## config.mk

```make
export PLATFORM = ihp-sg13g2
export DESIGN_NAME = jtframe_inputs
export DESIGN_NICKNAME = d
export VERILOG_FILES = /design/src/rtl/jtframe_inputs_pkg.sv /design/src/rtl/jtframe_coin_ch.sv /design/src/rtl/jtframe_inputs.sv
export SDC_FILE = /design/constraint.sdc
export NUM_CORES = 1
export LEC_CHECK = 0
export BUFFER_PORTS_ARGS = -buffer_cell sg13g2_buf_2
export CORE_MARGIN = 20
export CORE_UTILIZATION = 30
export CTS_CLUSTER_SIZE = 5
export DETAILED_ROUTE_END_ITERATION = 16
export PLACE_DENSITY = 0.6
export SLEW_MARGIN = 10
export SYNTH_ARGS = -nofsm -noshare
export SYNTH_HDL_FRONTEND = slang
export SYNTH_HIERARCHICAL = 1
export SYNTH_SLANG_ARGS = --single-unit
```

## constraint.sdc

```tcl
create_clock -name clk -period 2.5 [get_ports clk]
set_input_delay 0.5 -clock clk [delete_from_list [all_inputs] [get_ports clk]]
set_output_delay 0.5 -clock clk [all_outputs]
set_load 0.01 [all_outputs]
```

## src/rtl/jtframe_inputs_pkg.sv

```systemverilog
// Shared constants and coin-channel state type for the jtframe_inputs conditioner.
package jtframe_inputs_pkg;

  localparam int CNTW  = 4;

  localparam int UP    = 0;
  localparam int DOWN  = 1;
  localparam int LEFT  = 2;
  localparam int RIGHT = 3;
  localparam int FIRE1 = 4;

  typedef enum logic [1:0] {
    IDLE   = 2'd0,
    ACTIVE = 2'd1,
    HOLD   = 2'd2
  } coin_st_e;

endpackage

```

## src/rtl/jtframe_coin_ch.sv

```systemverilog
// One coin channel: edge detect on the synced coin, IDLE/ACTIVE/HOLD FSM and
// a frame counter that stretches a press into a COIN_LEN-frame pulse.
module jtframe_coin_ch
  import jtframe_inputs_pkg::*;
#(
  parameter int COIN_LEN = 4
)(
  input  logic clk,
  input  logic rst,
  input  logic coin_s,
  input  logic tick_s,
  output logic active_o,
  output logic accept_o
);

  coin_st_e        st_q, st_d;
  logic [CNTW-1:0] cnt_q, cnt_d;
  logic            prev_q, prev_d;

  // Next-state logic; edges outside IDLE are ignored so one press is one pulse.
  always_comb begin
    st_d     = st_q;
    cnt_d    = cnt_q;
    prev_d   = coin_s;
    accept_o = 1'b0;
    case (st_q)
      IDLE: begin
        if (coin_s && !prev_q) begin
          st_d     = ACTIVE;
          cnt_d    = CNTW'(COIN_LEN);
          accept_o = 1'b1;
        end else begin
          st_d = IDLE;
        end
      end
      ACTIVE: begin
        if (tick_s) begin
          cnt_d = cnt_q - CNTW'(1);
          if (cnt_q == CNTW'(1)) begin
            st_d = HOLD;
          end else begin
            st_d = ACTIVE;
          end
        end else begin
          st_d = ACTIVE;
        end
      end
      HOLD: begin
        if (!coin_s) begin
          st_d = IDLE;
        end else begin
          st_d = HOLD;
        end
      end
      default: begin
        st_d  = IDLE;
        cnt_d = {CNTW{1'b0}};
      end
    endcase
  end

  // Channel state registers.
  always_ff @(posedge clk or posedge rst) begin
    if (rst) begin
      st_q   <= IDLE;
      cnt_q  <= {CNTW{1'b0}};
      prev_q <= 1'b0;
    end else begin
      st_q   <= st_d;
      cnt_q  <= cnt_d;
      prev_q <= prev_d;
    end
  end

  assign active_o = (st_q == ACTIVE);

endmodule

```

## src/rtl/jtframe_inputs.sv

```systemverilog
// Cabinet-input conditioner: synchronisers, SOCD cleaning, frame-timed coins,
// pause toggle and coin meter. Optional autofire on fire 1 with JTFRAME_AUTOFIRE_EN.
module jtframe_inputs
  import jtframe_inputs_pkg::*;
#(
  parameter int PLAYERS     = 2,
  parameter int JOYW        = 10,
  parameter int COIN_LEN    = 4,
  parameter int SYNC_STAGES = 2,
  parameter int ACTIVE_LOW  = 1
`ifdef JTFRAME_AUTOFIRE_EN
  ,
  parameter int AUTOFIRE_DIV = 3
`endif
)(
  input  logic                    clk,
  input  logic                    rst,
  input  logic                    LVBL,
  input  logic [PLAYERS*JOYW-1:0] joy_in,
  input  logic [PLAYERS-1:0]      coin_in,
  input  logic [PLAYERS-1:0]      start_in,
  input  logic                    pause_btn,
  input  logic                    osd_pause,
  output logic [PLAYERS*JOYW-1:0] game_joystick,
  output logic [PLAYERS-1:0]      game_coin,
  output logic [PLAYERS-1:0]      game_start,
  output logic                    game_pause,
  output logic                    coin_cnt
);

  localparam int   JW   = PLAYERS * JOYW;
  localparam int   RAWW = JW + 2 * PLAYERS + 3;
  localparam logic INV  = (ACTIVE_LOW != 0);

  logic [SYNC_STAGES-1:0][RAWW-1:0] sync_q, sync_d;
  logic [JW-1:0]      joy_s, joy_socd_s, joy_final_s, af_clr_s;
  logic [PLAYERS-1:0] coin_s, start_s, coin_act_s, coin_acc_s;
  logic               lvbl_s, pbtn_s, osd_s, tick_s, start_edge_s;

  logic               lvbl_prev_q, lvbl_prev_d;
  logic               pbtn_prev_q, pbtn_prev_d;
  logic [PLAYERS-1:0] start_prev_q, start_prev_d;
  logic               pause_q, pause_d;
  logic [JW-1:0]      game_joystick_q, game_joystick_d;
  logic [PLAYERS-1:0] game_coin_q, game_coin_d;
  logic [PLAYERS-1:0] game_start_q, game_start_d;
  logic               game_pause_q, game_pause_d;
  logic               coin_cnt_q, coin_cnt_d;

  // Every raw input travels through the same synchroniser chain.
  always_comb begin
    sync_d    = sync_q;
    sync_d[0] = {osd_pause, pause_btn, LVBL, start_in, coin_in, joy_in};
    for (int i = 1; i < SYNC_STAGES; i++) begin
      sync_d[i] = sync_q[i-1];
    end
  end

  assign {osd_s, pbtn_s, lvbl_s, start_s, coin_s, joy_s} = sync_q[SYNC_STAGES-1];
  assign tick_s = lvbl_prev_q & ~lvbl_s;

  for (genvar p = 0; p < PLAYERS; p++) begin : g_pl
    if (JOYW >= 4) begin : g_socd
      logic [JOYW-1:0] js;
      assign js = joy_s[p*JOYW +: JOYW];
      assign joy_socd_s[p*JOYW+UP]    = js[UP]    & ~js[DOWN];
      assign joy_socd_s[p*JOYW+DOWN]  = js[DOWN]  & ~js[UP];
      assign joy_socd_s[p*JOYW+LEFT]  = js[LEFT]  & ~js[RIGHT];
      assign joy_socd_s[p*JOYW+RIGHT] = js[RIGHT] & ~js[LEFT];
      if (JOYW > 4) begin : g_btn
        assign joy_socd_s[p*JOYW+4 +: JOYW-4] = js[JOYW-1:4];
      end
    end else begin : g_pass
      assign joy_socd_s[p*JOYW +: JOYW] = joy_s[p*JOYW +: JOYW];
    end

    jtframe_coin_ch #(
      .COIN_LEN (COIN_LEN)
    ) u_coin (
      .clk      (clk),
      .rst      (rst),
      .coin_s   (coin_s[p]),
      .tick_s   (tick_s),
      .active_o (coin_act_s[p]),
      .accept_o (coin_acc_s[p])
    );
  end

`ifdef JTFRAME_AUTOFIRE_EN
  if (JOYW > FIRE1) begin : g_af
    logic [PLAYERS-1:0][CNTW-1:0] hold_q, hold_d;
    logic [PLAYERS-1:0][7:0]      div_q, div_d;
    logic [PLAYERS-1:0]           af_q, af_d;

    // Autofire starts after 9 held frames, then toggles every AUTOFIRE_DIV ticks.
    always_comb begin
      hold_d   = hold_q;
      div_d    = div_q;
      af_d     = af_q;
      af_clr_s = {JW{1'b0}};
      for (int p = 0; p < PLAYERS; p++) begin
        if (!joy_socd_s[p*JOYW+FIRE1]) begin
          hold_d[p] = {CNTW{1'b0}};
          div_d[p]  = 8'd0;
          af_d[p]   = 1'b0;
        end else if (tick_s) begin
          if (hold_q[p] < CNTW'(9)) begin
            hold_d[p] = hold_q[p] + CNTW'(1);
          end else if (div_q[p] >= 8'(AUTOFIRE_DIV - 1)) begin
            div_d[p] = 8'd0;
            af_d[p]  = ~af_q[p];
          end else begin
            div_d[p] = div_q[p] + 8'd1;
          end
        end else begin
          hold_d[p] = hold_q[p];
        end
        af_clr_s[p*JOYW+FIRE1] = af_q[p] & joy_socd_s[p*JOYW+FIRE1];
      end
    end

    // Autofire counters.
    always_ff @(posedge clk or posedge rst) begin
      if (rst) begin
        hold_q <= '0;
        div_q  <= '0;
        af_q   <= {PLAYERS{1'b0}};
      end else begin
        hold_q <= hold_d;
        div_q  <= div_d;
        af_q   <= af_d;
      end
    end
  end else begin : g_no_af
    assign af_clr_s = {JW{1'b0}};
  end
`else
  assign af_clr_s = {JW{1'b0}};
`endif

  assign joy_final_s = joy_socd_s & ~af_clr_s;

  // Pause toggle, edge trackers and output formatting.
  always_comb begin
    lvbl_prev_d  = lvbl_s;
    pbtn_prev_d  = pbtn_s;
    start_prev_d = start_s;
    start_edge_s = |(start_s & ~start_prev_q);
    if (pbtn_s && !pbtn_prev_q) begin
      pause_d = ~pause_q;
    end else if (start_edge_s) begin
      pause_d = 1'b0;
    end else begin
      pause_d = pause_q;
    end
    game_pause_d    = pause_d | osd_s;
    game_joystick_d = joy_final_s ^ {JW{INV}};
    game_coin_d     = coin_act_s ^ {PLAYERS{INV}};
    game_start_d    = start_s ^ {PLAYERS{INV}};
    coin_cnt_d      = |coin_acc_s;
  end

  // Synchronisers and registered outputs.
  always_ff @(posedge clk or posedge rst) begin
    if (rst) begin
      sync_q          <= '0;
      lvbl_prev_q     <= 1'b0;
      pbtn_prev_q     <= 1'b0;
      start_prev_q    <= {PLAYERS{1'b0}};
      pause_q         <= 1'b0;
      game_joystick_q <= {JW{INV}};
      game_coin_q     <= {PLAYERS{INV}};
      game_start_q    <= {PLAYERS{INV}};
      game_pause_q    <= 1'b0;
      coin_cnt_q      <= 1'b0;
    end else begin
      sync_q          <= sync_d;
      lvbl_prev_q     <= lvbl_prev_d;
      pbtn_prev_q     <= pbtn_prev_d;
      start_prev_q    <= start_prev_d;
      pause_q         <= pause_d;
      game_joystick_q <= game_joystick_d;
      game_coin_q     <= game_coin_d;
      game_start_q    <= game_start_d;
      game_pause_q    <= game_pause_d;
      coin_cnt_q      <= coin_cnt_d;
    end
  end

  assign game_joystick = game_joystick_q;
  assign game_coin     = game_coin_q;
  assign game_start    = game_start_q;
  assign game_pause    = game_pause_q;
  assign coin_cnt      = coin_cnt_q;

endmodule

```

## ihp-sg13g2_excerpts/config.mk

```make
# Excerpt of ihp-sg13g2/config.mk
# The design's config.mk overrides what is set with ?=.
export DONT_USE_CELLS += \
sg13g2_lgcp_1 \
sg13g2_sighold \
sg13g2_slgcp_1 \
sg13g2_dfrbp_2
export MIN_ROUTING_LAYER    ?= Metal2
export MAX_ROUTING_LAYER    ?= Metal5
```

## ihp-sg13g2_excerpts/tech.lef

```lef
# Excerpt of ihp-sg13g2/lef/sg13g2_tech.lef
LAYER Metal2
  TYPE ROUTING ;
  DIRECTION VERTICAL ;
  PITCH 0.48 ;
  WIDTH 0.20 ;
END Metal2
LAYER Metal3
  TYPE ROUTING ;
  DIRECTION HORIZONTAL ;
  PITCH 0.42 ;
  WIDTH 0.20 ;
END Metal3
LAYER Metal4
  TYPE ROUTING ;
  DIRECTION VERTICAL ;
  PITCH 0.48 ;
  WIDTH 0.20 ;
END Metal4
LAYER Metal5
  TYPE ROUTING ;
  DIRECTION HORIZONTAL ;
  PITCH 0.42 ;
  WIDTH 0.20 ;
END Metal5
# Excerpt of ihp-sg13g2/lef/sg13g2_stdcell.lef
SITE CoreSite
  CLASS CORE ;
  SIZE 0.48 BY 3.78 ;
END CoreSite
```

## ihp-sg13g2_excerpts/setRC.tcl

```tcl
# Excerpt of ihp-sg13g2/setRC.tcl
# kohm/um and pF/um, for estimates until the routed wires are extracted.
set_layer_rc -layer Metal2 -resistance 2.53519E-03 -capacitance 1.69121E-04
set_layer_rc -layer Metal3 -resistance 1.54329E-03 -capacitance 1.82832E-04
set_layer_rc -layer Metal4 -resistance 6.31424E-04 -capacitance 1.66454E-04
set_layer_rc -layer Metal5 -resistance 6.84051E-04 -capacitance 8.57431E-05
set_wire_rc -signal -resistance 2.07259E-03 -capacitance 1.73072E-04
set_wire_rc -clock -resistance 2.48603E-03 -capacitance 1.44812E-04
```

## ihp-sg13g2_excerpts/cells.lib

```liberty
/* An excerpt, not the whole library; the values are those that the flow read. It holds, for a
   selection of cell families, the type with the most instances after synthesis (run 1). It also
   covers part of the worst setup path after synthesis (run 1). Delay tables are given for some arcs
   of that path. Of an arc's conditions, only those that set its delay on the path are kept. The
   other tables are samples, cut to their first index points. Everything else is left out. */
/* ihp-sg13g2/lib/sg13g2_stdcell_typ_1p20V_25C.lib */
library (sg13g2_stdcell_typ_1p20V_25C) {
  delay_model : table_lookup;
  capacitive_load_unit (1,pf);
  leakage_power_unit : "1pW";
  time_unit : "1ns";
  voltage_unit : "1V";
  nom_temperature : 25;
  nom_voltage : 1.2;
  operating_conditions (sg13g2_stdcell_typ_1p20V_25C) {
    process : 1;
    temperature : 25;
    voltage : 1.2;
  }
  lu_table_template (TIMING_DELAY_7x7ds1) {
    variable_1 : input_net_transition;
    variable_2 : total_output_net_capacitance;
  }
  power_lut_template (passive_POWER_7x1ds1) {
    variable_1 : input_transition_time;
  }
  cell (sg13g2_a22oi_1) {
    area : 10.8486;
    pin (Y) {
      direction : "output";
      function : "!((A1*A2)+(B1*B2))";
      timing () {
        related_pin : "A2";
        timing_sense : negative_unate;
        timing_type : combinational;
        when : "(A1 * B1)";
        cell_fall (TIMING_DELAY_7x7ds1) {
          index_1 ("0.0186, 0.0966, 0.174, 0.3294, 0.6408, 1.263, 2.5074");
          index_2 ("0.001, 0.0234, 0.039, 0.0648, 0.108, 0.18, 0.3");
          values ( \
            "0.0483823, 0.143352, 0.207556, 0.313234, 0.489833, 0.783476, 1.27286", \
            "0.0785711, 0.180684, 0.24529, 0.35105, 0.527692, 0.821877, 1.31111", \
            "0.0991092, 0.213344, 0.280313, 0.387183, 0.563914, 0.857796, 1.34772", \
            "0.128457, 0.267354, 0.341973, 0.455268, 0.635353, 0.929886, 1.41931", \
            "0.169431, 0.35269, 0.443231, 0.572798, 0.768603, 1.07312, 1.56514", \
            "0.22376, 0.479604, 0.596449, 0.759849, 0.99071, 1.33081, 1.84813", \
            "0.296955, 0.653392, 0.818748, 1.03711, 1.3335, 1.7479, 2.33821" \
          );
        }
      }
    }
    pin (A1) {
      direction : "input";
      capacitance : 0.00310361;
      rise_capacitance : 0.00308057;
      fall_capacitance : 0.00312665;
    }
    pin (A2) {
      direction : "input";
      capacitance : 0.00309569;
      rise_capacitance : 0.00314706;
      fall_capacitance : 0.00304433;
    }
    pin (B1) {
      direction : "input";
      capacitance : 0.00303787;
      rise_capacitance : 0.00317505;
      fall_capacitance : 0.0029007;
    }
    pin (B2) {
      direction : "input";
      capacitance : 0.00301539;
      rise_capacitance : 0.00307879;
      fall_capacitance : 0.002952;
    }
  }
  cell (sg13g2_dfrbpq_1) {
    area : 48.9888;
    cell_leakage_power : 510.516;
    pin (Q) {
      direction : "output";
      function : "IQ";
      timing () {
        related_pin : "CLK";
        timing_sense : non_unate;
        timing_type : rising_edge;
        cell_rise (TIMING_DELAY_7x7ds1) {
          index_1 ("0.0186, 0.0966, 0.174, 0.3294, 0.6408, 1.263, 2.5074");
          index_2 ("0.001, 0.0234, 0.039, 0.0648, 0.108, 0.18, 0.3");
          values ( \
            "0.156312, 0.221556, 0.264872, 0.336742, 0.456284, 0.655461, 0.98727", \
            "0.193883, 0.259702, 0.303134, 0.374646, 0.494267, 0.693571, 1.02603", \
            "0.219552, 0.28525, 0.328671, 0.400172, 0.519756, 0.718981, 1.05283", \
            "0.258003, 0.323679, 0.367198, 0.438686, 0.558207, 0.75734, 1.0894", \
            "0.313349, 0.378983, 0.422406, 0.494019, 0.613563, 0.812697, 1.14462", \
            "0.389671, 0.455303, 0.498808, 0.570266, 0.689911, 0.889149, 1.22102", \
            "0.492522, 0.55849, 0.601935, 0.673454, 0.793027, 0.992345, 1.32417" \
          );
        }
      }
    }
    pin (CLK) {
      direction : "input";
      capacitance : 0.00276968;
      rise_capacitance : 0.00296935;
      fall_capacitance : 0.00253673;
      internal_power () {
        rise_power (passive_POWER_7x1ds1) {
          index_1 ("0.0186, 0.0966, 0.174");
          values ( \
            "0.0110468, 0.0106605, 0.0106869" \
          );
        }
      }
    }
    pin (D) {
      direction : "input";
      capacitance : 0.00141962;
      rise_capacitance : 0.00140953;
      fall_capacitance : 0.00142972;
    }
    pin (RESET_B) {
      direction : "input";
      capacitance : 0.00508666;
      rise_capacitance : 0.00509659;
      fall_capacitance : 0.00507838;
    }
    ff (IQ,IQN) {
      clear : "RESET_B'";
      clocked_on : "CLK";
      next_state : "D";
    }
  }
  cell (sg13g2_inv_1) {
    area : 5.4432;
    cell_leakage_power : 63.0032;
    pin (Y) {
      direction : "output";
      function : "!(A)";
    }
    pin (A) {
      direction : "input";
      capacitance : 0.00286745;
      rise_capacitance : 0.0029192;
      fall_capacitance : 0.00281571;
    }
  }
  cell (sg13g2_nor2b_1) {
    area : 9.072;
    cell_leakage_power : 130.258;
    pin (Y) {
      direction : "output";
      function : "!(A+!B_N)";
    }
    pin (A) {
      direction : "input";
      capacitance : 0.00292348;
      rise_capacitance : 0.00299738;
      fall_capacitance : 0.00284958;
    }
    pin (B_N) {
      direction : "input";
      capacitance : 0.00226593;
      rise_capacitance : 0.00229613;
      fall_capacitance : 0.00223574;
    }
  }
}
```

== Cells and area after synthesis (run 1), for the excerpt's cell types ==
Instances and area
  dfrbpq_1: count 99, area 4849.9 µm²
  inv_1: count 33, area 179.6 µm²
  nor2b_1: count 11, area 99.8 µm²
  a22oi_1: count 2, area 21.7 µm²
  other types (19): count 66, area 738.5 µm²
  all cells: count 211, area 5889.5 µm²

== Cell delays on the worst setup path before layout (run 1) ==
No wires, ideal clock.
Start of the path
  path type: register to register
  clock arrival at the launching flip-flop: 0.0000 ns
Arcs
  dfrbpq_1: timing arc CLK to Q, transitions rise to rise, slew at the input 0.0000 ns, output load 0.0023 pF, arc delay 0.1511 ns
  nor2b_1: timing arc B_N to Y, transitions rise to rise, slew at the input 0.0221 ns, output load 0.0370 pF, arc delay 0.2833 ns
  or2_1: timing arc B to X, transitions rise to rise, slew at the input 0.3175 ns, output load 0.0092 pF, arc delay 0.1611 ns
  a22oi_1: timing arc A2 to Y, transitions rise to fall, slew at the input 0.0563 ns, output load 0.0058 pF, arc delay 0.0840 ns
  a221oi_1: timing arc A2 to Y, transitions fall to rise, slew at the input 0.0687 ns, output load 0.0014 pF, arc delay 0.1417 ns
End of the path
  data arrival time: 0.8213 ns
  required time: 2.3620 ns
  setup slack: 1.5407 ns

==> impl_results.md, run 1 <==
* Run status: finished, violations left
* Failing checks: fanout limit
* Post-cts hold buffer count at 0
* H-tree Lvls at 4
* Die area at 32440 um^2
* Final Cycle Share at 0.4767
* Pwr/cell area at 556.5 nW/um^2
* Final min period at 1192 ps
* DRT Pass-1 Iters at 4
* CTS max path bufs at 2
* Power share of the combinational group at 0.069
* Ports at 55
* Skew-Pair Late Insertion Delay at 300 ps
* Slew margin rel. at 0.8783
* Global-route wire length before repair at 12590 um
* Final instance area at 7278 um^2
* CP max FO at 8
* Crit-path max cell delay at 220 ps
* Worst IR Drop VDD at 4.981 mV
* Synthesized area per cell at 27.91 um^2
* Die height at 180.1 um
* Clock skew at 10.36 ps
* Seq/Total Area, Yosys at 0.8235
* Nature of the critical path startpoint: primary input
* GRT Total Usage at 0.03534
* Core area at 19010 um^2
* Vias at 1685
* Detailed Place HPWL at 5736 um
* Post-route DRC at 0
* Max frequency at 0.8391 GHz
* Vias in the first global route at 1876
* GR Layer Usage Metal2 at 0.08560
* Worst Hold Class: register to register
* Initial antenna violation count at 0
* Clk sink count at 99
* TritonCTS clock tree: done
* Max Slew Vio Count at 0
* Input/output buffers at 54
* Top post-synthesis cells by area: dfrbpq_1 (82%), inv_1 (3.0%), nor2b_1 (1.7%), a221oi_1 (1.5%), nand3b_1 (1.1%)
* Slowest stage cell, crit path: buf_1
* Switching power share of the total at 0.1625
* Setup bufs post-CTS at 0
* Syn Nets at 240
* Routability-driven placement congestion ratio at 0.5218
* Final #Nets at 328
* Most numerous cell in the Yosys netlist: dfrbpq_1
* Post-CTS Resized at 0
* Setup TNS at 0 ps
* Die W at 180.1 um
* Area share of the largest cell type after synthesis at 0.8235
* Leak pwr at 0.7835 uW
* Ant diodes at 0
* Final global-route overflow total at 0
* Cells along the critical path: buf_2 > inv_1 > buf_1 > buf_2 > buf_1
* Share of layout cells above drive strength 1 at 0.2484
* Syn. warnings at 5
* RSZ-0062 raised after global routing: no
* TritonCTS Buffers at 17
* Synth cell count leaders: dfrbpq_1 (99), inv_1 (33), nor2b_1 (11)
* DRT iter0 DRCs at 37
* Placed inst area at 6457 um^2
* Final Hold Fails at 0
* Area grow syn2layout at 23.57%
* Crit path arrival time at 1310 ps
* Metal3 Use GR at 0.05872
* WP data required at 2620 ps
* DR WL/cell at 25.47 um
* Synth area leader: dfrbpq_1
* Cell Rows at 36
* Post-DRT Antenna Nets at 0
* CP delay by family, top: buffers and inverters
* Tap cells at 0
* Endpoints failing setup at 0
* Switching power at 658.0 uW
* Primary FF master, synth: dfrbpq_1
* Share of power burned in registers at 0.579
* Pint at 3391 uW
* # Max-Cap Violations at 0
* Clock network fraction of design power at 0.352
* Post-Route WL at 7897 um
* Largest net degree at the start of global routing at 17
* Initial core utilization at 0.3099
* Number of synthesized register bits at 99
* Vias per cell at 5.435
* Worst-path clk slew at 30 ps
* Worst Setup Path Type: primary input to asynchronous set/reset pin
* GRT Metal4 Usage at 0
* Gr busiest metal: Metal2
* Slew of the pin with the lowest slew margin at 305.1 ps
* Synth cell types at 23
* Max-fanout violation count at 1
* CP Buf/Inv Count at 5
* Root buf cell: buf_8
* Crit path capture type: asynchronous set/reset pin
* Syn Inst Count at 211
* Synth Cell Area at 5890 um^2
## power groups by stage
stage	sequential, uW	combinational [uW]	clock (uW)
6_report	2350	278	1430
5_1_grt	2360	313	1510
4_1_cts	2350	283	1460
3_5_place_dp	2360	281	0
3_3_place_gp	2360	277	0
2_1_floorplan	2350	214	0
## layout make-up
| cell class | count | area, um^2 |
|---|---|---|
| clock buffers | 17 | 749.3 |
| clock inverters | 13 | 70.76 |
| fillers | 1154 | 11730 |
| inverters | 33 | 179.6 |
| multi-input cells | 77 | 812.9 |
| flip-flops and latches | 99 | 4850 |
| repair buffers | 71 | 615.1 |
## path summary, 6_finish.rpt
path | slack, ps | end | startpoint | depth (start not counted)
worst min-delay path | 190 | coin_s[0]$_DFF_PP0_ | sync_d[47]$_DFF_PP0_ | 0
worst max-delay path | 1310 | game_joystick[14]$_DFF_PP1_ | rst | 5
worst max register to register | 1330 | g_pl[1].u_coin/cnt_q[2]$_DFFE_PP0P_ | lvbl_prev_q$_DFF_PP0_ | 5
max in group clk | 1330 | g_pl[1].u_coin/cnt_q[2]$_DFFE_PP0P_ | lvbl_prev_q$_DFF_PP0_ | 5
worst min register to register | 190 | coin_s[0]$_DFF_PP0_ | sync_d[47]$_DFF_PP0_ | 0
min in group asynchronous | 570 | g_pl[1].u_coin/st_q[1]$_DFF_PP0_ | rst | 2
## kinds of logic (layout without fill, tap and decap cells)
kind of cell,Yosys count,count (layout),synth area share
compound gates,14,14,0.03018
buf+inv,35,134,0.03851
flops,99,99,0.8235
mux,2,2,0.006162
simple gates,61,61,0.1017
## worst register-to-register path: stages, from the launching register on
cell	delay, ps
dfrbpq_1	170
nor2b_1	280
buf_1	210
or2_1	120
a22oi_1	100
a221oi_1	150
## metal layers
layer / up-vias / part of all wire / wire, um
Metal1: 953 / - / -
Metal2: 726 / 0.53 / 4210
Metal3: 6 / 0.46 / 3670
Metal4: 0 / 0.0020 / 16
Metal5: - / 0 / 0
## cells in the final DEF (no fill, tap or decap)
cell,Yosys,final
a21o_1,4,4
a221oi_1,6,6
a22oi_1,2,2
and2_1,4,4
and3_1,2,2
and4_1,2,2
buf_1,0,16
buf_16,0,16
buf_2,0,55
buf_8,2,1
dfrbpq_1,99,99
inv_1,33,46
mux2_1,2,2
nand2_1,5,5
nand2b_1,5,5
nand3_1,6,6
nand3b_1,5,5
nand4_1,5,5
nor2_1,6,6
nor2_2,2,2
nor2b_1,11,11
nor2b_2,2,2
o21ai_1,2,2
or2_1,3,3
or2_2,1,1
or3_1,2,2
## registers in the layout, summed over array words and instances, names as in the netlist, 2 cells and up
| name | flops |
|---|---|
| sync_d | 27 |
| g_pl.g_socd.js | 20 |
| game_joystick | 20 |
| g_pl.u_coin/cnt_q | 8 |
| g_pl.u_coin/st_q | 4 |
| coin_s | 2 |
| g_pl.u_coin/prev_q | 2 |
| game_coin | 2 |
| game_start | 2 |
| start_prev_d | 2 |
| start_prev_q | 2 |
## stage by stage
stage | instances | total power (uW) | worst slack, ps | util | hold slack [ps]
CTS | 310 | 4091 | 1275 | 0.3829 | 191.9
finish | 310 | 4050 | 1308 | 0.3829 | 191.2
global placement | 280 | 2636 | 1007 | 0.3397 | 183.7
detailed placement | 280 | 2643 | 953.9 | 0.3397 | 184.2
global route | 310 | 4184 | 1219 | 0.3829 | 189.0
floorplan | 211 | 2563 | 320.8 | - | 183.6
Power figures use the tool's default switching activity.
==> run 2, diff against run 1 <==
==> constraint.sdc (replaced) <==
create_clock -name clk -period 1.15 [get_ports clk]
set_input_delay 0.23 -clock clk [delete_from_list [all_inputs] [get_ports clk]]
set_output_delay 0.23 -clock clk [all_outputs]
set_load 0.01 [all_outputs]
==> run 2 against run 1 <==
Compared with the run above: the run still ends with fanout limit unresolved; first-iteration DRC count rose by 32%; die area did not move; cell area rose by 4.0%; clock skew fell by 3.7 ps; clock power rose by 120%; register-to-register slack got worse by 1100 ps; sequential power rose by 120%.
==> impl_results.md, run 2 (synthesis gave the netlist of run 1 again) <==
* Area grow syn2layout at 28.47% (was 23.57%)
* Final #Nets at 345 (was 328)
* CP max FO at 6 (was 8)
* Worst Setup Path Type: register to register (was primary input to asynchronous set/reset pin)
* Core area at 19010 um^2 (unchanged)
* WP data required at 1300 ps (was 2620 ps)
* # Max-Cap Violations at 0 (unchanged)
* Worst IR Drop VDD at 6.876 mV (was 4.981 mV)
* Cell Rows at 36 (unchanged)
* Flip-flop count of the largest register after layout at 27 (unchanged)
* Metal2 Routed Length at 4338 um (was 4210 um)
* Fin cells at 327 (was 310)
* Failing checks: fanout limit (unchanged)
* Power share of the combinational group at 0.072 (was 0.069)
* Setup bufs post-CTS at 0 (unchanged)
* Detailed Place HPWL at 5552 um (was 5736 um)
* Pre-CTS setup slack at 253.6 ps (was 953.9 ps)
* TritonCTS Buffers at 17 (unchanged)
* RSZ-0062 raised after global routing: no (unchanged)
* Clock skew at 6.651 ps (was 10.36 ps)
* Initial core utilization at 0.3099 (unchanged)
* DR WL/cell at 23.43 um (was 25.47 um)
* DRT Pass-1 Iters at 4 (unchanged)
* Run status: finished, violations left (unchanged)
* Most frequent cells in the layout: dfrbpq_1 (99), buf_2 (55), inv_1 (45) (was dfrbpq_1 (99), buf_2 (55), inv_1 (46))
* Switching power share of the total at 0.1635 (was 0.1625)
* Final min period at 913.8 ps
* Clk sink count at 99 (unchanged)
* Final Total Pwr at 8853 uW (was 4050 uW)
* Max frequency at 1.094 GHz
* Setup TNS at 0 ps (unchanged)
* Nature of the critical path startpoint: register (was primary input)
* GRT Total Usage at 0.03445 (was 0.03534)
* Post-Route WL at 7663 um (was 7897 um)
* Final worst setup slack at 236.2 ps (was 1308 ps)
* Post-route DRC at 0 (unchanged)
* Leak pwr at 0.7757 uW (was 0.7835 uW)
* Clock network fraction of design power at 0.351 (was 0.352)
* Root buf cell: buf_8 (unchanged)
* Vias in the first global route at 1872 (was 1876)
* Slew margin rel. at 0.9157 (was 0.8783)
* R2r setup slk at 240 ps (was 1330 ps)
* Die area at 32440 um^2 (unchanged)
* Skew-Pair Late Insertion Delay at 290 ps (was 300 ps)
* Post-DRT Antenna Nets at 0 (unchanged)
* Placed Instances at 282 (was 280)
* Vias at 1722 (was 1685)
* Vias per cell at 5.266 (was 5.435)
* Largest net degree at the start of global routing at 17 (unchanged)
* Post-CTS Resized at 0 (unchanged)
* Share of power burned in registers at 0.576 (was 0.579)
* Final Cycle Share at 0.7946
* Max-fanout violation count at 1 (unchanged)
* Final Hold Fails at 0 (unchanged)
* Pwr/cell area at 1170 nW/um^2 (was 556.5 nW/um^2)
* Final global-route overflow total at 0 (unchanged)
* Most common cell after layout, fill and taps aside: dfrbpq_1 (unchanged)
* Routability-driven placement congestion ratio at 0.5158 (was 0.5218)
* Switching power at 1447 uW (was 658.0 uW)
* Tap cells at 0 (unchanged)
* Max Slew Vio Count at 0 (unchanged)
* Ports at 55 (unchanged)
* Share of layout cells above drive strength 1 at 0.2446 (was 0.2484)
* Metal4 routed WL at 49 um (was 16 um)
* Endpoints failing setup at 0 (unchanged)
* Crit path arrival time at 1070 ps (was 1310 ps)
* Worst Hold Class: primary input to register (was register to register)
* Die W at 180.1 um (unchanged)
* Crit path capture type: register (was asynchronous set/reset pin)
* Input/output buffers at 54 (unchanged)
* Initial antenna violation count at 0 (unchanged)
* Ant diodes at 0 (unchanged)
* H-tree Lvls at 4 (unchanged)
* Worst-path clk slew at 30 ps (about the same)
* TritonCTS clock tree: done (unchanged)
* Die height at 180.1 um (unchanged)
* Pint at 7405 uW (was 3391 uW)
* DRT iter0 DRCs at 49 (was 37)
* DR WL Metal3 at 3265 um (was 3670 um)
* Slew of the pin with the lowest slew margin at 211.3 ps (was 305.1 ps)
* Global-route wire length before repair at 12300 um (was 12590 um)
* CTS max path bufs at 2 (unchanged)
-- run 2: layout make-up --
cell class / instances / area [um^2]
Clock buffer: 17 / 749.3
Clock inverter: 13 / 70.76
Fill cell: 1112 / 11440
Inverter: 33 / 185.1
Multi-Input combinational cell: 77 / 812.9
Sequential cell: 99 / 4850
Timing Repair Buffer: 88 / 898.1
-- run 2: power groups by stage --
stage	Combinational, uW	Sequential (uW)	Clock, uW
5_1_grt	728	5130	3300
6_report	640	5100	3110
4_1_cts	617	5110	3190
2_1_floorplan	465	5090	0
3_5_place_dp	614	5140	0
3_3_place_gp	598	5140	0
-- run 2: through the flow --
stage | instance area (um^2) | utilization | hold WS (ps)
2_1_floorplan | 5895 | - | 183.6
3_3_place_gp | 6501 | 0.3420 | 183.9
3_5_place_dp | 6501 | 0.3420 | 184.2
4_1_cts | 7321 | 0.3852 | 5.346
5_1_grt | 7566 | 0.3981 | 1.512
6_report | 7566 | 0.3981 | 25.57
-- run 2: path summary, 6_finish.rpt --
| path | from | end | cells past startpoint |
|---|---|---|---|
| min reg2reg | g_pl[0].g_socd.js[8]$_DFF_PP0_ | game_joystick[8]$_DFF_PP1_ | 0 |
| max | lvbl_prev_q$_DFF_PP0_ | g_pl[0].u_coin/cnt_q[2]$_DFFE_PP0P_ | 4 |
| min | joy_in[10] | sync_d[37]$_DFF_PP0_ | 1 |
| max reg2reg | lvbl_prev_q$_DFF_PP0_ | g_pl[0].u_coin/cnt_q[2]$_DFFE_PP0P_ | 4 |
| min in group asynchronous | rst | sync_d[27]$_DFF_PP0_ | 3 |
| max in group asynchronous | rst | game_joystick[7]$_DFF_PP1_ | 4 |
-- run 2: critical path, stage by stage, from the launching register on --
cell and delay (ps):
dfrbpq_1 170, nor2b_1 190, or2_1 140, a22oi_1 120
a221oi_1 160
-- run 2: layer usage --
layer,global-route usage,vias to the layer above,share of wire
Metal1,-,985,-
Metal4,0,2,0.0064
Metal3,0.05347,15,0.43
Metal5,0,-,0.0013
Metal2,0.08834,720,0.57
-- run 2: what timing repair did --
item | CTS | global route
hold buffers | 0 | 15
endpoints found under the hold margin | 0 | 15
setup endpoints to repair | 0 | 0
